**src/rtl/rd_tracker_if.sv**
```systemverilog
// rd_tracker_if: ID-stage request signals and EX/MA/WB destination tracking outputs of rd_tracker.
// master: drives the ID instruction fields plus stall/rst_pipe/cnt_clr and observes the tracked stages.
// slave : the tracker itself.
interface rd_tracker_if #(parameter int CNT_W = 16);
  logic [4:0]       inst_rd_id;
  logic             inst_rd_valid;
  logic             cmd_ld_id;
  logic [4:0]       inst_rs1_id;
  logic             inst_rs1_valid;
  logic [4:0]       inst_rs2_id;
  logic             inst_rs2_valid;
  logic             stall;
  logic             rst_pipe;
  logic             cnt_clr;
  logic [4:0]       rd_adr_ex;
  logic             wbk_rd_reg_ex;
  logic             cmd_ld_ex;
  logic [4:0]       rd_adr_ma;
  logic             wbk_rd_reg_ma;
  logic [4:0]       rd_adr_wb;
  logic             wbk_rd_reg_wb;
  logic             stall_ld;
  logic             bubble_ex;
  logic [CNT_W-1:0] ld_stall_cnt;
  modport master (
    output inst_rd_id, inst_rd_valid, cmd_ld_id, inst_rs1_id, inst_rs1_valid,
           inst_rs2_id, inst_rs2_valid, stall, rst_pipe, cnt_clr,
    input  rd_adr_ex, wbk_rd_reg_ex, cmd_ld_ex, rd_adr_ma, wbk_rd_reg_ma,
           rd_adr_wb, wbk_rd_reg_wb, stall_ld, bubble_ex, ld_stall_cnt
  );
  modport slave (
    input  inst_rd_id, inst_rd_valid, cmd_ld_id, inst_rs1_id, inst_rs1_valid,
           inst_rs2_id, inst_rs2_valid, stall, rst_pipe, cnt_clr,
    output rd_adr_ex, wbk_rd_reg_ex, cmd_ld_ex, rd_adr_ma, wbk_rd_reg_ma,
           rd_adr_wb, wbk_rd_reg_wb, stall_ld, bubble_ex, ld_stall_cnt
  );
endinterface

```
**src/rtl/rd_tracker.sv**
```systemverilog
// rd_tracker: carries rd/write-back/load flags through EX, MA, WB, detects load-use hazards and counts stall cycles.
// clk, rst_n (async, active-low) plain ports; everything else on bus (rd_tracker_if.slave):
//   ID inputs inst_rd_*/cmd_ld_id/inst_rs*_*, controls stall/rst_pipe/cnt_clr,
//   outputs rd_adr_*/wbk_rd_reg_*/cmd_ld_ex, stall_ld (combinational), bubble_ex, ld_stall_cnt.
module rd_tracker #(parameter int CNT_W = 16) (
  input logic         clk,
  input logic         rst_n,
  rd_tracker_if.slave bus
);
  logic [4:0]       rd_ex_q, rd_ex_d, rd_ma_q, rd_ma_d, rd_wb_q, rd_wb_d;
  logic             wbk_ex_q, wbk_ex_d, wbk_ma_q, wbk_ma_d, wbk_wb_q, wbk_wb_d;
  logic             ld_ex_q, ld_ex_d, bub_q, bub_d;
  logic [CNT_W-1:0] cnt_q, cnt_d;
  logic             wbk_in, hazard_ld, stall_ld, adv, ins_bub;
  // writes to x0 are dropped at entry so no stage ever advertises them for forwarding
  assign wbk_in    = bus.inst_rd_valid & (bus.inst_rd_id != 5'd0);
  assign hazard_ld = ld_ex_q & wbk_ex_q &
                     ((bus.inst_rs1_valid & (bus.inst_rs1_id == rd_ex_q)) |
                      (bus.inst_rs2_valid & (bus.inst_rs2_id == rd_ex_q)));
  assign stall_ld  = hazard_ld & ~bus.rst_pipe;
  // a flush advances the pipe even under an external freeze
  assign adv       = bus.rst_pipe | ~bus.stall;
  assign ins_bub   = bus.rst_pipe | stall_ld;
  always_comb begin
    rd_ex_d  = adv ? ((ins_bub | ~wbk_in) ? 5'd0 : bus.inst_rd_id) : rd_ex_q;
    wbk_ex_d = adv ? (~ins_bub & wbk_in) : wbk_ex_q;
    ld_ex_d  = adv ? (~ins_bub & wbk_in & bus.cmd_ld_id) : ld_ex_q;
    rd_ma_d  = adv ? rd_ex_q : rd_ma_q;
    wbk_ma_d = adv ? wbk_ex_q : wbk_ma_q;
    rd_wb_d  = adv ? rd_ma_q : rd_wb_q;
    wbk_wb_d = adv ? wbk_ma_q : wbk_wb_q;
    bub_d    = adv ? stall_ld : bub_q;
    cnt_d    = bus.cnt_clr ? '0 : (stall_ld & ~bus.stall & ~&cnt_q) ? cnt_q + 1'b1 : cnt_q;
  end
  always_ff @(posedge clk or negedge rst_n) begin
    if (!rst_n) begin
      rd_ex_q  <= '0;
      wbk_ex_q <= 1'b0;
      ld_ex_q  <= 1'b0;
      rd_ma_q  <= '0;
      wbk_ma_q <= 1'b0;
      rd_wb_q  <= '0;
      wbk_wb_q <= 1'b0;
      bub_q    <= 1'b0;
      cnt_q    <= '0;
    end else begin
      rd_ex_q  <= rd_ex_d;
      wbk_ex_q <= wbk_ex_d;
      ld_ex_q  <= ld_ex_d;
      rd_ma_q  <= rd_ma_d;
      wbk_ma_q <= wbk_ma_d;
      rd_wb_q  <= rd_wb_d;
      wbk_wb_q <= wbk_wb_d;
      bub_q    <= bub_d;
      cnt_q    <= cnt_d;
    end
  end
  assign bus.rd_adr_ex     = rd_ex_q;
  assign bus.wbk_rd_reg_ex = wbk_ex_q;
  assign bus.cmd_ld_ex     = ld_ex_q;
  assign bus.rd_adr_ma     = rd_ma_q;
  assign bus.wbk_rd_reg_ma = wbk_ma_q;
  assign bus.rd_adr_wb     = rd_wb_q;
  assign bus.wbk_rd_reg_wb = wbk_wb_q;
  assign bus.stall_ld      = stall_ld;
  assign bus.bubble_ex     = bub_q;
  assign bus.ld_stall_cnt  = cnt_q;
endmodule

```
**src/flat_wrapper.sv**
```systemverilog
// flat-port wrapper written by rule: the top's interface ports become plain ports
module rd_tracker_flat 
#(parameter int CNT_W = 16)
  (clk, rst_n, bus_inst_rd_id, bus_inst_rd_valid, bus_cmd_ld_id, bus_inst_rs1_id, bus_inst_rs1_valid, bus_inst_rs2_id, bus_inst_rs2_valid, bus_stall, bus_rst_pipe, bus_cnt_clr, bus_rd_adr_ex, bus_wbk_rd_reg_ex, bus_cmd_ld_ex, bus_rd_adr_ma, bus_wbk_rd_reg_ma, bus_rd_adr_wb, bus_wbk_rd_reg_wb, bus_stall_ld, bus_bubble_ex, bus_ld_stall_cnt);
  rd_tracker_if #(.CNT_W(CNT_W)) bus_i ();
  input logic clk;
  input logic rst_n;
  input wire logic [$bits(bus_i.inst_rd_id)-1:0] bus_inst_rd_id;
  input wire logic [$bits(bus_i.inst_rd_valid)-1:0] bus_inst_rd_valid;
  input wire logic [$bits(bus_i.cmd_ld_id)-1:0] bus_cmd_ld_id;
  input wire logic [$bits(bus_i.inst_rs1_id)-1:0] bus_inst_rs1_id;
  input wire logic [$bits(bus_i.inst_rs1_valid)-1:0] bus_inst_rs1_valid;
  input wire logic [$bits(bus_i.inst_rs2_id)-1:0] bus_inst_rs2_id;
  input wire logic [$bits(bus_i.inst_rs2_valid)-1:0] bus_inst_rs2_valid;
  input wire logic [$bits(bus_i.stall)-1:0] bus_stall;
  input wire logic [$bits(bus_i.rst_pipe)-1:0] bus_rst_pipe;
  input wire logic [$bits(bus_i.cnt_clr)-1:0] bus_cnt_clr;
  output wire logic [$bits(bus_i.rd_adr_ex)-1:0] bus_rd_adr_ex;
  output wire logic [$bits(bus_i.wbk_rd_reg_ex)-1:0] bus_wbk_rd_reg_ex;
  output wire logic [$bits(bus_i.cmd_ld_ex)-1:0] bus_cmd_ld_ex;
  output wire logic [$bits(bus_i.rd_adr_ma)-1:0] bus_rd_adr_ma;
  output wire logic [$bits(bus_i.wbk_rd_reg_ma)-1:0] bus_wbk_rd_reg_ma;
  output wire logic [$bits(bus_i.rd_adr_wb)-1:0] bus_rd_adr_wb;
  output wire logic [$bits(bus_i.wbk_rd_reg_wb)-1:0] bus_wbk_rd_reg_wb;
  output wire logic [$bits(bus_i.stall_ld)-1:0] bus_stall_ld;
  output wire logic [$bits(bus_i.bubble_ex)-1:0] bus_bubble_ex;
  output wire logic [$bits(bus_i.ld_stall_cnt)-1:0] bus_ld_stall_cnt;
  assign bus_i.inst_rd_id = bus_inst_rd_id;
  assign bus_i.inst_rd_valid = bus_inst_rd_valid;
  assign bus_i.cmd_ld_id = bus_cmd_ld_id;
  assign bus_i.inst_rs1_id = bus_inst_rs1_id;
  assign bus_i.inst_rs1_valid = bus_inst_rs1_valid;
  assign bus_i.inst_rs2_id = bus_inst_rs2_id;
  assign bus_i.inst_rs2_valid = bus_inst_rs2_valid;
  assign bus_i.stall = bus_stall;
  assign bus_i.rst_pipe = bus_rst_pipe;
  assign bus_i.cnt_clr = bus_cnt_clr;
  assign bus_rd_adr_ex = bus_i.rd_adr_ex;
  assign bus_wbk_rd_reg_ex = bus_i.wbk_rd_reg_ex;
  assign bus_cmd_ld_ex = bus_i.cmd_ld_ex;
  assign bus_rd_adr_ma = bus_i.rd_adr_ma;
  assign bus_wbk_rd_reg_ma = bus_i.wbk_rd_reg_ma;
  assign bus_rd_adr_wb = bus_i.rd_adr_wb;
  assign bus_wbk_rd_reg_wb = bus_i.wbk_rd_reg_wb;
  assign bus_stall_ld = bus_i.stall_ld;
  assign bus_bubble_ex = bus_i.bubble_ex;
  assign bus_ld_stall_cnt = bus_i.ld_stall_cnt;
  rd_tracker #(.CNT_W(CNT_W)) u_core (.clk(clk), .rst_n(rst_n), .bus(bus_i));
endmodule
```
**config.mk**
```make
export PLATFORM = asap7
export DESIGN_NAME = rd_tracker_flat
export DESIGN_NICKNAME = d
export VERILOG_FILES = /design/src/rtl/rd_tracker_if.sv /design/src/rtl/rd_tracker.sv /design/src/flat_wrapper.sv
export SDC_FILE = /design/constraint.sdc
export NUM_CORES = 1
export LEC_CHECK = 0
export BUFFER_PORTS_ARGS = -buffer_cell BUFx2_ASAP7_75t_R
export CAP_MARGIN = 20
export CORE_MARGIN = 2
export CORE_UTILIZATION = 54
export CORNER = BC
export CTS_CLUSTER_DIAMETER = 30
export CTS_CLUSTER_SIZE = 25
export DETAILED_ROUTE_END_ITERATION = 12
export PLACE_DENSITY = 0.81
export SYNTH_ARGS = -nofsm -noshare
export SYNTH_HDL_FRONTEND = slang
export SYNTH_SLANG_ARGS = --single-unit
```
**constraint.sdc**
```tcl
# times in ps, capacitances in fF
create_clock -name clk -period 255 [get_ports clk]
set_input_delay 12.75 -clock clk [delete_from_list [all_inputs] [get_ports clk]]
set_output_delay 12.75 -clock clk [all_outputs]
set_load 1 [all_outputs]
```
**asap7_excerpts/config.mk**
```make
# From asap7/config.mk (excerpt)
# The design's config.mk overrides what is set with ?=.
export DONT_USE_CELLS          = *x1p*_ASAP7* *xp*_ASAP7*
export DONT_USE_CELLS          += SDF* ICG*
export IO_PLACER_H             ?= M4
export IO_PLACER_V             ?= M5
export PLACE_DENSITY ?= 0.60
export MIN_ROUTING_LAYER       ?= M2
export MIN_CLK_ROUTING_LAYER   ?= M4
export MAX_ROUTING_LAYER       ?= M7
```
**asap7_excerpts/tech.lef**
```lef
# From asap7/lef/asap7_tech_1x_201209.lef (excerpt)
LAYER M2
  TYPE ROUTING ;
  DIRECTION HORIZONTAL ;
  WIDTH 0.018 ;
  PITCH 0.045 0.036 ;
END M2
LAYER M3
  TYPE ROUTING ;
  DIRECTION VERTICAL ;
  PITCH 0.036 ;
  WIDTH 0.018 ;
END M3
LAYER M4
  TYPE ROUTING ;
  DIRECTION HORIZONTAL ;
  PITCH 0.048 ;
  WIDTH 0.024 ;
END M4
LAYER M5
  TYPE ROUTING ;
  DIRECTION VERTICAL ;
  PITCH 0.048 ;
  WIDTH 0.024 ;
END M5
LAYER M6
  TYPE ROUTING ;
  DIRECTION HORIZONTAL ;
  PITCH 0.064 ;
  WIDTH 0.032 ;
END M6
LAYER M7
  TYPE ROUTING ;
  DIRECTION VERTICAL ;
  PITCH 0.064 ;
  WIDTH 0.032 ;
  TYPE ROUTING ;
  DIRECTION VERTICAL ;
END M7
# From asap7/lef/asap7sc7p5t_28_R_1x_220121a.lef (excerpt)
SITE asap7sc7p5t
  CLASS CORE ;
  SIZE 0.054 BY 0.270 ;
END asap7sc7p5t
```
**asap7_excerpts/setRC.tcl**
```tcl
# From asap7/setRC.tcl (excerpt)
# Resistance in kohm and capacitance in fF, per um of wire. Final timing uses extracted values instead.
set_layer_rc -layer M2 -resistance 4.62311E-02 -capacitance 1.84542E-01
set_layer_rc -layer M3 -resistance 3.63251E-02 -capacitance 1.53955E-01
set_layer_rc -layer M4 -resistance 2.03083E-02 -capacitance 1.89434E-01
set_layer_rc -layer M5 -resistance 1.93005E-02 -capacitance 1.71593E-01
set_layer_rc -layer M6 -resistance 1.18619E-02 -capacitance 1.76146E-01
set_layer_rc -layer M7 -resistance 1.25311E-02 -capacitance 1.47030E-01
set_wire_rc -signal -resistance 3.23151E-02 -capacitance 1.73323E-01
set_wire_rc -clock -resistance 5.13971E-02 -capacitance 1.44549E-01
```
**asap7_excerpts/cells.lib**
```liberty
/* Parts of the Liberty data used for synthesis and timing (excerpt, values as in the source). It
   holds, for a selection of cell families, the type with the most total area after synthesis (run
   1). It also covers part of the worst setup path after layout (run 1). Some of that path's arcs
   have their delay table, with only the index points near the path's slews and loads. Of an arc's
   conditions, only those that set its delay on the path are kept. Further tables are examples, with
   their first few index points only. All files have the units and conditions of the first.
   Everything else is left out. */
/* asap7/lib/NLDM/asap7sc7p5t_AO_RVT_FF_nldm_211120.lib.gz */
library (asap7sc7p5t_AO_RVT_FF_nldm_211120) {
  delay_model : table_lookup;
  capacitive_load_unit (1,ff);
  leakage_power_unit : "1pW";
  time_unit : "1ps";
  voltage_unit : "1V";
  nom_temperature : 0;
  nom_voltage : 0.77;
  operating_conditions (PVT_0P77V_0C) {
    process : 1;
    temperature : 0;
    voltage : 0.77;
  }
  cell (AO31x2_ASAP7_75t_R) {
    area : 0.23328;
    leakage_power () {
      value : 141.733;
    }
    pin (Y) {
      direction : output;
      function : "(A1 * A2 * A3) + (B)";
      max_capacitance : 92.16;
    }
    pin (A1) {
      direction : input;
      capacitance : 1.23661;
      rise_capacitance : 1.22024;
      fall_capacitance : 1.23661;
    }
    pin (A2) {
      direction : input;
      capacitance : 1.15767;
      rise_capacitance : 1.15767;
      fall_capacitance : 1.15603;
    }
    pin (A3) {
      direction : input;
      capacitance : 1.1476;
      rise_capacitance : 1.1476;
      fall_capacitance : 1.14603;
    }
    pin (B) {
      direction : input;
      capacitance : 0.995971;
      rise_capacitance : 0.995971;
      fall_capacitance : 0.99529;
    }
  }
}
/* asap7/lib/NLDM/asap7sc7p5t_INVBUF_RVT_FF_nldm_220122.lib.gz */
library (asap7sc7p5t_INVBUF_RVT_FF_nldm_211120) {
  power_lut_template (power_template_7x7_x1) {
    variable_1 : input_transition_time;
    variable_2 : total_output_net_capacitance;
  }
  cell (INVx1_ASAP7_75t_R) {
    area : 0.04374;
    leakage_power () {
      value : 32.6162;
    }
    pin (Y) {
      direction : output;
      function : "!A";
      max_capacitance : 46.08;
      internal_power () {
        related_pin : "A";
        rise_power (power_template_7x7_x1) {
          index_1 ("5, 10");
          index_2 ("0.72, 1.44");
          values ( \
            "0.156114, 0.160783", \
            "0.150311, 0.153121" \
          );
        }
      }
    }
    pin (A) {
      direction : input;
      capacitance : 0.683716;
      rise_capacitance : 0.683678;
      fall_capacitance : 0.683716;
    }
  }
}
/* asap7/lib/NLDM/asap7sc7p5t_OA_RVT_FF_nldm_211120.lib.gz */
library (asap7sc7p5t_OA_RVT_FF_nldm_211120) {
  lu_table_template (delay_template_7x7_x1) {
    variable_1 : input_net_transition;
    variable_2 : total_output_net_capacitance;
  }
  cell (OA21x2_ASAP7_75t_R) {
    area : 0.10206;
    leakage_power () {
      value : 118.393;
    }
    pin (Y) {
      direction : output;
      function : "(A1 * B) + (A2 * B)";
      max_capacitance : 92.16;
    }
    pin (A1) {
      direction : input;
      capacitance : 0.618357;
      rise_capacitance : 0.61012;
      fall_capacitance : 0.618357;
    }
    pin (A2) {
      direction : input;
      capacitance : 0.64849;
      rise_capacitance : 0.64849;
      fall_capacitance : 0.648421;
    }
    pin (B) {
      direction : input;
      capacitance : 0.636321;
      rise_capacitance : 0.636321;
      fall_capacitance : 0.629252;
    }
  }
  cell (OAI21x1_ASAP7_75t_R) {
    area : 0.11664;
    pin (Y) {
      direction : output;
      function : "(!A1 * !A2) + (!B)";
      max_capacitance : 46.08;
      timing () {
        related_pin : "B";
        timing_sense : negative_unate;
        timing_type : combinational;
        when : "(!A1 * A2)";
        cell_rise (delay_template_7x7_x1) {
          index_1 ("10, 20, 40");
          index_2 ("0.72, 1.44");
          values ( \
            "5.77036, 7.0775", \
            "7.50921, 9.28714", \
            "9.86958, 12.2873" \
          );
        }
      }
    }
    pin (A1) {
      direction : input;
      capacitance : 1.23921;
      rise_capacitance : 1.23921;
      fall_capacitance : 1.22492;
    }
    pin (A2) {
      direction : input;
      capacitance : 1.07892;
      rise_capacitance : 1.07761;
      fall_capacitance : 1.07892;
    }
    pin (B) {
      direction : input;
      capacitance : 1.37889;
      rise_capacitance : 1.37827;
      fall_capacitance : 1.37889;
    }
  }
}
/* asap7/lib/NLDM/asap7sc7p5t_SIMPLE_RVT_FF_nldm_211120.lib.gz */
library (asap7sc7p5t_SIMPLE_RVT_FF_nldm_250407) {
  lu_table_template (delay_template_7x7) {
    variable_1 : input_net_transition;
    variable_2 : total_output_net_capacitance;
  }
  cell (OR2x2_ASAP7_75t_R) {
    area : 0.08748;
    pin (Y) {
      direction : output;
      function : "(A) + (B)";
      max_capacitance : 92.16;
      timing () {
        related_pin : "A";
        timing_sense : positive_unate;
        timing_type : combinational;
        cell_fall (delay_template_7x7) {
          index_1 ("40, 80, 160");
          index_2 ("1.44, 2.88, 5.76");
          values ( \
            "23.4809, 26.0188, 30.2268", \
            "28.4383, 31.1127, 35.4661", \
            "35.5634, 38.444, 43.0284" \
          );
        }
      }
    }
    pin (A) {
      direction : input;
      capacitance : 0.574119;
      rise_capacitance : 0.561511;
      fall_capacitance : 0.574119;
    }
    pin (B) {
      direction : input;
      capacitance : 0.572042;
      rise_capacitance : 0.572042;
      fall_capacitance : 0.571471;
    }
  }
  cell (OR3x1_ASAP7_75t_R) {
    area : 0.08748;
    cell_leakage_power : 72.8067;
    leakage_power () {
      value : 72.8067;
    }
    pin (Y) {
      direction : output;
      function : "(A) + (B) + (C)";
      max_capacitance : 46.08;
    }
    pin (A) {
      direction : input;
      capacitance : 0.653695;
      rise_capacitance : 0.653695;
      fall_capacitance : 0.652467;
    }
    pin (B) {
      direction : input;
      capacitance : 0.613187;
      rise_capacitance : 0.60146;
      fall_capacitance : 0.613187;
    }
    pin (C) {
      direction : input;
      capacitance : 0.646268;
      rise_capacitance : 0.633163;
      fall_capacitance : 0.646268;
    }
  }
  cell (OR5x1_ASAP7_75t_R) {
    area : 0.11664;
    pin (Y) {
      direction : output;
      function : "(A) + (B) + (C) + (D) + (E)";
      max_capacitance : 46.08;
      timing () {
        related_pin : "C";
        timing_sense : positive_unate;
        timing_type : combinational;
        cell_fall (delay_template_7x7) {
          index_1 ("5, 10, 20, 40");
          index_2 ("0.72, 1.44, 2.88");
          values ( \
            "29.7342, 32.9143, 38.0693", \
            "30.6795, 33.8577, 39.0094", \
            "32.4741, 35.6496, 40.7989", \
            "35.7405, 38.9704, 44.1566" \
          );
        }
      }
    }
    pin (A) {
      direction : input;
      capacitance : 0.56734;
      rise_capacitance : 0.56734;
      fall_capacitance : 0.565436;
    }
    pin (B) {
      direction : input;
      capacitance : 0.522478;
      rise_capacitance : 0.511084;
      fall_capacitance : 0.522478;
    }
    pin (C) {
      direction : input;
      capacitance : 0.520474;
      rise_capacitance : 0.508527;
      fall_capacitance : 0.520474;
    }
    pin (D) {
      direction : input;
      capacitance : 0.52088;
      rise_capacitance : 0.508005;
      fall_capacitance : 0.52088;
    }
    pin (E) {
      direction : input;
      capacitance : 0.561649;
      rise_capacitance : 0.547954;
      fall_capacitance : 0.561649;
    }
  }
}
/* asap7/lib/NLDM/asap7sc7p5t_SEQ_RVT_FF_nldm_220123.lib */
library (asap7sc7p5t_SEQ_RVT_FF_nldm_220123) {
  lu_table_template (delay_template_7x7) {
    variable_1 : input_net_transition;
    variable_2 : total_output_net_capacitance;
  }
  power_lut_template (passive_power_template_7x1) {
    variable_1 : input_transition_time;
  }
  cell (DFFASRHQNx1_ASAP7_75t_R) {
    area : 0.37908;
    leakage_power () {
      value : 190.671;
    }
    pin (QN) {
      direction : output;
      function : "IQN";
      max_capacitance : 46.08;
      timing () {
        related_pin : "CLK";
        timing_sense : non_unate;
        timing_type : rising_edge;
        cell_fall (delay_template_7x7) {
          index_1 ("20, 40, 80");
          index_2 ("2.88, 5.76");
          values ( \
            "51.0991, 60.73", \
            "55.2367, 64.8754", \
            "60.7485, 70.3828" \
          );
        }
      }
    }
    pin (CLK) {
      direction : input;
      capacitance : 0.503152;
      rise_capacitance : 0.503152;
      fall_capacitance : 0.502958;
      internal_power () {
        when : "(!D * !RESETN * !SETN * !QN)";
        rise_power (passive_power_template_7x1) {
          index_1 ("5, 10, 20");
          values ( \
            "0.3345, 0.32966, 0.324972" \
          );
        }
      }
    }
    pin (D) {
      direction : input;
      capacitance : 0.623429;
      rise_capacitance : 0.623429;
      fall_capacitance : 0.620511;
    }
    pin (RESETN) {
      direction : input;
      capacitance : 0.802909;
      rise_capacitance : 0.802909;
      fall_capacitance : 0.800303;
    }
    pin (SETN) {
      direction : input;
      capacitance : 1.16446;
      rise_capacitance : 1.16211;
      fall_capacitance : 1.16446;
    }
    ff (IQN,IQNN) {
      clear : "!SETN";
      clocked_on : "CLK";
      next_state : "!D";
      preset : "!RESETN";
    }
  }
}
```
# Use of the excerpt's cells after synthesis (run 1)
# lib_cell n area_um2
set synth_cell_usage {}
lappend synth_cell_usage {DFFASRHQNx1 36 13.647}
lappend synth_cell_usage {INVx1 41 1.793}
lappend synth_cell_usage {AO31x2 7 1.633}
lappend synth_cell_usage {OR3x1 18 1.575}
lappend synth_cell_usage {OA21x2 14 1.429}
lappend synth_cell_usage {OR5x1 7 0.816}
lappend synth_cell_usage {OR2x2 5 0.437}
lappend synth_cell_usage {OAI21x1 3 0.350}
lappend synth_cell_usage {{types not in the excerpt (30)} 91 10.279}
lappend synth_cell_usage {total 222 31.959}

# Cell delays on the worst setup path of the routed design (run 1)
# Loads are pin plus wire capacitance. Wire resistance can move a delay away from a plain table lookup.
dict set report layout_path_start {
  kind {reg-to-reg}
  launch_clock_arrival_ps 39.9
}
# lib_cell pins edges wire_delay_in_ps in_slew_ps fanout output_load_fF cell_delay_ps
set layout_arcs {}
lappend layout_arcs {DFFASRHQNx1 {CLK to QN} {rise to fall} 0.0 28.1 6 4.79 59.0}
lappend layout_arcs {OR4x1 {A to Y} {fall to fall} 0.4 38.2 9 9.29 53.3}
lappend layout_arcs {OR2x2 {A to Y} {fall to fall} 1.8 55.4 4 2.79 27.6}
lappend layout_arcs {OR5x1 {C to Y} {fall to fall} 0.4 12.7 2 1.99 36.3}
lappend layout_arcs {OR4x1 {D to Y} {fall to fall} 0.1 19.2 1 1.43 30.5}
lappend layout_arcs {OAI21x1 {B to Y} {fall to rise} 0.1 13.9 1 0.74 6.5}
dict set report layout_path_end {
  arrival_ps 255.9
  required_time_ps 284.8
  path_slack_ps 28.9
}

==> flow_summary.json, run 1 <==
{
  "tritoncts": "done",
  "core_um2": 55.5,
  "hold_slack_ps": -0.629,
  "synth_ff_type": "DFFASRHQNx1",
  "slew_viol_final": 0,
  "dp_hpwl_um": 561,
  "final.setup.tns_ps": 0,
  "combPwrFrac": 0.225,
  "gp_congestion": 0.559,
  "fin_ws_ps": 28.9,
  "start_kind": "flop",
  "finalCritPeriodShare": 0.887,
  "fillers": 307,
  "vias_per_cell": 6.71,
  "chipHeight_um": 11.7,
  "drive_above_1_share": 0.404,
  "fin_cells": 386,
  "ant_nets": 0,
  "fp.dieW_um": 11.7,
  "required_ps": 285,
  "syn_area_um2": 32.0,
  "setup_viol": 0,
  "area_growth_pct": 26.1,
  "failed_checks": "hold timing",
  "start_util": 0.576,
  "n_antenna_cell": 0,
  "switching_share": 0.368,
  "yosys_warnings": 1,
  "hold_viol_final": 2,
  "ys_ff_latch": 36,
  "p_per_area_nw_per_um2": 8300,
  "place_ws_ps": 33.6,
  "clockBufferDepth": 2,
  "io_buffers": 60,
  "post_drt_wl_per_cell_um": 1.92,
  "cap_violations": 0,
  "status": "complete, but fails checks",
  "vias": 2589,
  "wirelength_um": 742,
  "synthArstFlopShare": 1.00,
  "rows": 27,
  "ir_drop_mv": 2.65,
  "clkTransAtPathRegs_ps": 28,
  "cts_setup_buffers": 0,
  "clkSinkCount": 36,
  "globalRouteOverflowTotal": 0,
  "crit_path_end_kind": "flop",
  "rsz0062_at_grt": "false",
  "maxSlewHeadroom": 0.633,
  "clk_latency_ps": 41,
  "p_seq_frac": 0.436,
  "drt-initial-drc-count": 110,
  "grt_pass1_wl_um": 1180,
  "grt_max_degree": 37,
  "dieArea_um2": 137,
  "grt_pass1_vias": 2421,
  "root_buffer": "BUFx2",
  "cts_buffers": 5,
  "leakage_nw": 19.3,
  "placed_area_um2": 38.6,
  "fmax_mhz": 4420,
  "clock_power_share": 0.339,
  "hp-class": "in -> async",
  "p_total_uw": 334,
  "io_pins": 61,
  "dpl.cell_count": 363,
  "cts_resized": 0,
  "worstPathArrival_ps": 256,
  "avgSynthCellArea_um2": 0.144,
  "grt_usage": 0.0664,
  "synth_cells": 222,
  "cp_max_fo": 9,
  "finalCriticalPeriod_ps": 226,
  "fin_skew_ps": 4.24,
  "ys_types": 38,
  "worst-slew-pin-transition_ps": 117,
  "dr.pass1.iters": 4,
  "h-tree-depth": 2,
  "layout.nets": 355,
  "final_area_um2": 40.3,
  "p_switching_uw": 123,
  "yosysSeqAreaShare": 0.427,
  "critPathKind": "reg -> reg",
  "remaining_drc_errors": 0,
  "p_int_uw": 211
}
-- power by group through the flow --
stage          combinational (mW)  sequential [mW]  clock [mW]
3_5_place_dp               0.0700            0.150           0
4_1_cts                    0.0752            0.146       0.112
2_1_floorplan              0.0443            0.150           0
5_1_grt                    0.0797            0.146       0.120
3_3_place_gp               0.0695            0.150           0
6_report                   0.0751            0.146       0.113
-- state kept, by name (all words and copies together), names as in the netlist --
register                  flops
u_core.bus.rd_adr_wb          5
u_core.bus.ld_stall_cnt      16
u_core.bus.wbk_rd_reg_ma      1
u_core.bus.cmd_ld_ex          1
u_core.bus.bubble_ex          1
u_core.bus.wbk_rd_reg_wb      1
u_core.bus.rd_adr_ma          5
u_core.bus.rd_adr_ex          5
u_core.bus.wbk_rd_reg_ex      1
-- metal layers --
metal	routed length, µm	GRT usage
M3	375	0.141
M2	256	0.134
M7	0	0
M6	0	0
M4	69	0.0266
M5	39	0.0210
-- worst max-delay path, cell delays in order (launching register included) --
cell and delay [ps]:
DFFASRHQNx1 59, OR4x1 53, OR2x2 28, OR5x1 36, OR4x1 30, OAI21x1 6
-- final timing paths --
check	startpoint	slack [ps]	cells after the start	endpoint
worst min register to register	u_core.bus.bubble_ex	47	2	u_core.bus.bubble_ex
max in group asynchronous	rst_n	227	2	u_core.bus.rd_adr_ex[3]
worst min-delay path	rst_n	-0.6	2	u_core.bus.ld_stall_cnt[12]
worst max register to register	u_core.bus.ld_stall_cnt[0]	29	5	u_core.bus.ld_stall_cnt[13]
worst max-delay path	u_core.bus.ld_stall_cnt[0]	29	5	u_core.bus.ld_stall_cnt[13]
min in group clk	bus_cnt_clr	3	4	u_core.bus.ld_stall_cnt[13]
-- cell usage after synthesis, types with 3 or more instances --
master | n | area share
DFFASRHQNx1 | 36 | 0.43
AO21x1 | 6 | 0.016
AO31x2 | 7 | 0.051
INVx1 | 41 | 0.056
OAI21x1 | 3 | 0.011
XOR2x2 | 4 | 0.020
NOR2x1 | 9 | 0.025
OR5x1 | 7 | 0.026
OR3x1 | 18 | 0.049
BUFx2 | 7 | 0.016
AND4x1 | 5 | 0.016
XOR2x1 | 6 | 0.033
AND5x1 | 4 | 0.015
AO32x1 | 6 | 0.022
OR2x2 | 5 | 0.014
AND3x1 | 6 | 0.016
NAND2x1 | 3 | 0.0082
OA211x2 | 7 | 0.026
OR4x1 | 5 | 0.016
OA21x2 | 14 | 0.045
-- through the flow --
step	hold WS, ps	utilization
after floorplan	-4.15	-
after global placement	26.4	0.696
after detailed placement	27.0	0.696
after CTS	1.53	0.726
after global routing	0.178	0.726
final	-0.629	0.726
-- timing repair --
action                                  CTS  global route
hold endpoints to repair                 48             0
hold buffers                             15             0
endpoints found under the setup margin    0             0
-- cells in the final DEF (no fill, tap or decap), types with 3 or more instances in the layout --
cell         netlist  final
NOR2x1             9      9
OA211x2            7      7
BUFx2              7     80
OAI21x1            3      3
INVx3              1      4
XOR2x2             4      4
OR3x1             18     18
AND5x1             4      4
AO21x1             6      6
NAND2x1            3      3
DFFASRHQNx1       36     36
AO31x2             7      7
OR2x2              5      5
AND3x1             6      6
XOR2x1             6      6
AO32x1             6      6
OR4x1              5      5
OR5x1              7      7
TIEHIx1            1     36
OA21x2            14     14
INVx1             41     41
AND4x1             5      5
-- area by class of cell --
class	count	area (µm²)	area share
Clock buffer	5	0.365	0.00905
Clock inverter	3	0.219	0.00543
Inverter	42	1.87	0.0463
Multi-Input combinational cell	133	15.4	0.382
Sequential cell	36	13.6	0.339
Tap cell	54	1.57	0.0391
Tie cell	36	1.57	0.0391
Timing Repair Buffer	77	5.64	0.140
-- cell families after synthesis --
family,after synthesis,synth area share
simple gates,73,0.225
buf+inv,52,0.0899
compound gates,50,0.204
flops,36,0.427
xor+xnor,10,0.0529
other cells,1,0.00137
Note: power is estimated with default switching activity, not from simulation.
==> run 2, diff against run 1 <==
--- a/config.mk
+++ b/config.mk
@@ -7,7 +7,7 @@
 export LEC_CHECK = 0
 export BUFFER_PORTS_ARGS = -buffer_cell BUFx2_ASAP7_75t_R
 export CAP_MARGIN = 20
-export CORE_MARGIN = 2
+export CORE_MARGIN = 1
 export CORE_UTILIZATION = 54
 export CORNER = BC
 export CTS_CLUSTER_DIAMETER = 30
==> flow_summary.json, run 2 (synthesized netlist as in run 1, its figures left out) <==
{
  "largest_reg_flops": 16,
  "globalRouteOverflowTotal": 0,
  "m2Wirelength_um": 244,
  "clkTransAtPathRegs_ps": 28,
  "fin_ws_ps": 29.3,
  "cpPeakStageDelay_ps": 59,
  "clockBufferDepth": 2,
  "place_ws_ps": 35.0,
  "hp-class": "in -> reg",
  "ir_drop_mv": 3.24,
  "leakage_nw": 19.6,
  "hold_viol_final": 0,
  "cp.buffers_inverters": 0,
  "vias_per_cell": 6.61,
  "setup_viol": 0,
  "grt_pass1_wl_um": 1090,
  "final_common_cell": "BUFx2",
  "tritoncts": "done",
  "fp.dieW_um": 9.69,
  "path_cells": "OR4x1 -> OR2x2 -> OR5x1 -> OR4x1 -> OAI21x1",
  "required_ps": 284,
  "cts_resized": 0,
  "h-tree-depth": 2,
  "clkSinkCount": 36,
  "final.setup.tns_ps": 0,
  "slew_viol_final": 0,
  "worst-slew-pin-transition_ps": 119,
  "grt_pass1_vias": 2337,
  "start_util": 0.555,
  "cap_violations": 0,
  "layout.nets": 356,
  "dp_hpwl_um": 495,
  "wl_m4_um": 61,
  "clk_latency_ps": 40,
  "vias": 2573,
  "post_drt_wl_per_cell_um": 1.76,
  "ant_nets": 0,
  "status": "finished clean",
  "p_total_uw": 358,
  "fin_skew_ps": 3.91,
  "drt-initial-drc-count": 48,
  "root_buffer": "BUFx2",
  "crit_path_end_kind": "flop",
  "cpMostUsedCell": "OR4x1",
  "wirelength_um": 684,
  "cp_max_fo": 9,
  "io_pins": 61,
  "crit_family": "simple AND/OR/NAND/NOR gates",
  "start_kind": "flop",
  "dieArea_um2": 94.0,
  "grt_usage": 0.0881,
  "mostFrequentLayoutCells": "BUFx2 (81), INVx1 (41), DFFASRHQNx1 (36), TIEHIx1 (36), OR3x1 (18)",
  "cts_setup_buffers": 0,
  "critPathKind": "reg -> reg",
  "finalCritPeriodShare": 0.885,
  "reg2reg_slack_ps": 29,
  "placed_area_um2": 38.7,
  "cp_slowest_cell": "DFFASRHQNx1",
  "finalCriticalPeriod_ps": 226,
  "cts_hold_buf": 15,
  "grt_max_degree": 37,
  "remaining_drc_errors": 0,
  "wl_m3_um": 330,
  "cts_buffers": 5,
  "rows": 28,
  "n_antenna_cell": 0,
  "area_growth_pct": 27.0,
  "p_per_area_nw_per_um2": 8810,
  "rsz0062_at_grt": "false",
  "core_um2": 57.6,
  "final_area_um2": 40.6,
  "dr.pass1.iters": 4,
  "io_buffers": 60,
  "drive_above_1_share": 0.405,
  "maxSlewHeadroom": 0.629,
  "chipHeight_um": 9.69,
  "fmax_mhz": 4430,
  "gp_congestion": 0.525,
  "worstPathArrival_ps": 255
}
run 2: through the flow:
stage / hold slack (ps) / util / std cells
after floorplan: -4.15 / - / 257
after global placement: 26.3 / 0.672 / 365
after detailed placement: 26.8 / 0.672 / 365
after CTS: 1.88 / 0.704 / 388
after global routing: 3.45 / 0.705 / 389
final: 3.23 / 0.705 / 389
run 2: final timing paths:
kind	from	end	cells past startpoint
min in group asynchronous	rst_n	u_core.bus.rd_adr_wb[2]	3
max reg2reg	u_core.bus.ld_stall_cnt[1]	u_core.bus.ld_stall_cnt[13]	5
min	bus_cnt_clr	u_core.bus.ld_stall_cnt[13]	4
min reg2reg	u_core.bus.bubble_ex	u_core.bus.bubble_ex	2
max	u_core.bus.ld_stall_cnt[1]	u_core.bus.ld_stall_cnt[13]	5
max in group asynchronous	rst_n	u_core.bus.ld_stall_cnt[5]	3
run 2: power breakdown:
group	internal, mW	total (mW)	switching [mW]	leakage, nW
sequential	0.142	0.146	0.00416	3.76
clock	0.0578	0.136	0.0783	0.560
combinational	0.0366	0.0756	0.0390	15.3
run 2: layout make-up:
| class | count | area [µm²] |
|---|---|---|
| clock buffers | 6 | 0.598 |
| clock inverters | 2 | 0.160 |
| fillers | 313 | 17.0 |
| inverters | 42 | 1.87 |
| multi-input cells | 133 | 15.4 |
| flip-flops and latches | 36 | 13.6 |
| well taps | 56 | 1.63 |
| tie cells | 36 | 1.57 |
| repair buffers | 78 | 5.72 |
run 2: routing by layer:
metal,track usage,share of wire
M2,0.193,0.36
M3,0.174,0.48
M4,0.0245,0.089
M5,0.0400,0.069
M6,0,0
M7,0,0
run 2: tightest hold or removal path, stage by stage:
cell and delay (ps):
BUFx2 10, BUFx2 16, OR4x1 14, OAI21x1 5
==> run 3, diff against run 2 <==
--- a/config.mk
+++ b/config.mk
@@ -5,15 +5,16 @@
 export SDC_FILE = /design/constraint.sdc
 export NUM_CORES = 1
 export LEC_CHECK = 0
+export ABC_AREA = 1
 export BUFFER_PORTS_ARGS = -buffer_cell BUFx2_ASAP7_75t_R
 export CAP_MARGIN = 20
 export CORE_MARGIN = 1
-export CORE_UTILIZATION = 54
+export CORE_UTILIZATION = 56
 export CORNER = BC
 export CTS_CLUSTER_DIAMETER = 30
 export CTS_CLUSTER_SIZE = 25
 export DETAILED_ROUTE_END_ITERATION = 12
-export PLACE_DENSITY = 0.81
+export PLACE_DENSITY = 0.83
 export SYNTH_ARGS = -nofsm -noshare
 export SYNTH_HDL_FRONTEND = slang
 export SYNTH_SLANG_ARGS = --single-unit
==> flow_summary.json, run 3 <==
{
  "vias": 2536,
  "root_buffer": "BUFx2",
  "drt-initial-drc-count": 38,
  "grt_pass1_vias": 2439,
  "slew_viol_final": 0,
  "post_synth_and_or_nand_nor_area_fraction": 0.345,
  "p_per_area_nw_per_um2": 8020,
  "n_antenna_cell": 0,
  "yosys-top-cells-area": "DFFASRHQNx1 (37%), NAND2x2 (9.0%), NAND2x1 (8.5%), NOR2x1 (8.3%), INVx1 (6.0%)",
  "synth_cells": 277,
  "io_buffers": 60,
  "cpPeakStageDelay_ps": 55,
  "yosysSeqAreaShare": 0.368,
  "io_pins": 61,
  "ant_nets": 0,
  "grt_usage": 0.0820,
  "globalRouteOverflowTotal": 0,
  "grt_max_degree": 37,
  "worst-slew-pin-transition_ps": 122,
  "cp_slowest_cell": "DFFASRHQNx1",
  "r2r-start": "u_core.bus.ld_stall_cnt[0]",
  "vias_per_cell": 5.71,
  "h-tree-depth": 2,
  "avgSynthCellArea_um2": 0.134,
  "remaining_drc_errors": 0,
  "hold_viol_final": 0,
  "synth-compound-area-share": 0.108,
  "final.setup.tns_ps": 0,
  "status": "finished clean",
  "place_ws_ps": 21.4,
  "tritoncts": "done",
  "critPathKind": "reg -> reg",
  "wirelength_um": 630,
  "cts_buffers": 5,
  "required_ps": 280,
  "synth_fa_ha_area_frac": 0,
  "leakage_nw": 23.2,
  "fin_skew_ps": 3.34,
  "gp_congestion": 0.508,
  "worstPathArrival_ps": 264,
  "fin_cells": 444,
  "cp_max_fo": 13,
  "synth_ff_type": "DFFASRHQNx1",
  "dr.pass1.iters": 2,
  "hp-class": "in -> async",
  "grt_pass1_wl_um": 1080,
  "largest_reg_flops": 16,
  "clkTransAtPathRegs_ps": 24,
  "wl_m3_um": 296,
  "setup_viol": 0,
  "r2r_cells": 10,
  "reg2reg_slack_ps": 17,
  "crit_path_end_kind": "flop",
  "yosysMostFrequentCell": "INVx1",
  "wl_m4_um": 57,
  "ir_drop_mv": 2.28,
  "yosys_warnings": 1,
  "hold_slack_ps": 1.59,
  "ys_ff_latch": 36,
  "mostFrequentLayoutCells": "BUFx2 (80), INVx1 (51), NAND2x1 (36), DFFASRHQNx1 (36), TIEHIx1 (36)",
  "clockBufferDepth": 2,
  "dpl.cell_count": 422,
  "dieArea_um2": 103,
  "start_util": 0.585,
  "start_kind": "flop",
  "final_common_cell": "BUFx2",
  "rsz0062_at_grt": "false",
  "rows": 29,
  "dp_hpwl_um": 480,
  "cap_violations": 0,
  "core_um2": 63.4,
  "fin_ws_ps": 16.5,
  "m2Wirelength_um": 240,
  "maxUsedRoutingLayer": "M5",
  "post_drt_wl_per_cell_um": 1.42,
  "cts_setup_buffers": 0,
  "synthTopCellsByCount": "INVx1 (51), DFFASRHQNx1 (36), NAND2x1 (36)",
  "netlist.area_leader.share": 0.368,
  "syn_area_um2": 37.1,
  "synth_xor_area_frac": 0.0750,
  "fp.dieW_um": 10.1,
  "yosysTopAreaCell": "DFFASRHQNx1",
  "finalCriticalPeriod_ps": 238,
  "ys_types": 29,
  "chipHeight_um": 10.1,
  "regToRegEndpoint": "u_core.bus.ld_stall_cnt[2]",
  "synth_comb_area_leader": "simple AND/OR/NAND/NOR gates",
  "clk_latency_ps": 38,
  "path_cells": "NOR2x2 -> NAND2x2 -> NOR2x2 -> NAND2x2 -> NOR2x2 -> AND3x2 -> OAI21x1 -> BUFx3 -> NAND2x1 -> NAND2x2",
  "finalCritPeriodShare": 0.935,
  "drive_above_1_share": 0.368,
  "maxSlewHeadroom": 0.617,
  "area_growth_pct": 22.0,
  "fmax_mhz": 4190,
  "clkSinkCount": 36,
  "layout.nets": 409,
  "synthArstFlopShare": 1.00,
  "p_total_uw": 363,
  "cts_resized": 0
}
-- run 3: through the flow --
step                      cell area, µm²   util
final                               45.3  0.714
after global routing                45.3  0.714
after CTS                           45.3  0.714
after detailed placement            43.6  0.687
after global placement              43.6  0.687
after floorplan                     38.6      -
-- run 3: cells by family (layout without fill, tap and decap cells) --
| kind of cell | Yosys count | after routing |
|---|---|---|
| AO/OA/AOI/OAI | 37 | 37 |
| XOR/XNOR | 17 | 17 |
| AND/OR/NAND/NOR | 122 | 122 |
| other | 1 | 36 |
| flip-flops | 36 | 36 |
| buffers and inverters | 64 | 138 |
-- run 3: power by group --
part	switching (mW)	internal (mW)
logic	0.0535	0.0420
registers	0.00901	0.135
clock network	0.0724	0.0515
total	0.135	0.228
-- run 3: worst max-delay path, delay by kind of cell, from the launching register on --
| kind | cells | cell delay, ps |
|---|---|---|
| flip-flops | 1 | 55 |
| AO/OA/AOI/OAI | 1 | 9 |
| AND/OR/NAND/NOR | 8 | 128 |
| buffers and inverters | 1 | 27 |
-- run 3: what timing repair did --
action,in CTS,in global routing
endpoints found under the hold margin,43,0
setup endpoints to repair,0,0
hold buffers,14,0
-- run 3: final cells by class --
cell class,count,area (µm²)
clock buffer,7,0.612
clock inverter,1,0.0875
fill,370,18.2
inverter,53,2.35
multi-input combinational,176,19.6
sequential,36,13.6
tap,58,1.69
tie,36,1.57
timing repair buffer,77,5.72
-- run 3: how the worst max path moves through the flow --
| stage | startpoint | depth (start not counted) | endpoint |
|---|---|---|---|
| floorplan | u_core.bus.ld_stall_cnt[0] | 10 | u_core.bus.ld_stall_cnt[10] |
| global placement | u_core.bus.ld_stall_cnt[0] | 10 | u_core.bus.ld_stall_cnt[12] |
| detailed placement | u_core.bus.ld_stall_cnt[0] | 10 | u_core.bus.ld_stall_cnt[5] |
| CTS | u_core.bus.ld_stall_cnt[0] | 10 | u_core.bus.ld_stall_cnt[5] |
| global route | u_core.bus.ld_stall_cnt[0] | 10 | u_core.bus.ld_stall_cnt[5] |
| finish | u_core.bus.ld_stall_cnt[0] | 10 | u_core.bus.ld_stall_cnt[2] |
-- run 3: metal layers --
metal / vias up / track usage
M7: - / 0
M6: 0 / 0
M5: 0 / 0.0338
M4: 40 / 0.0288
M3: 134 / 0.161
M2: 1360 / 0.179
M1: 1002 / -
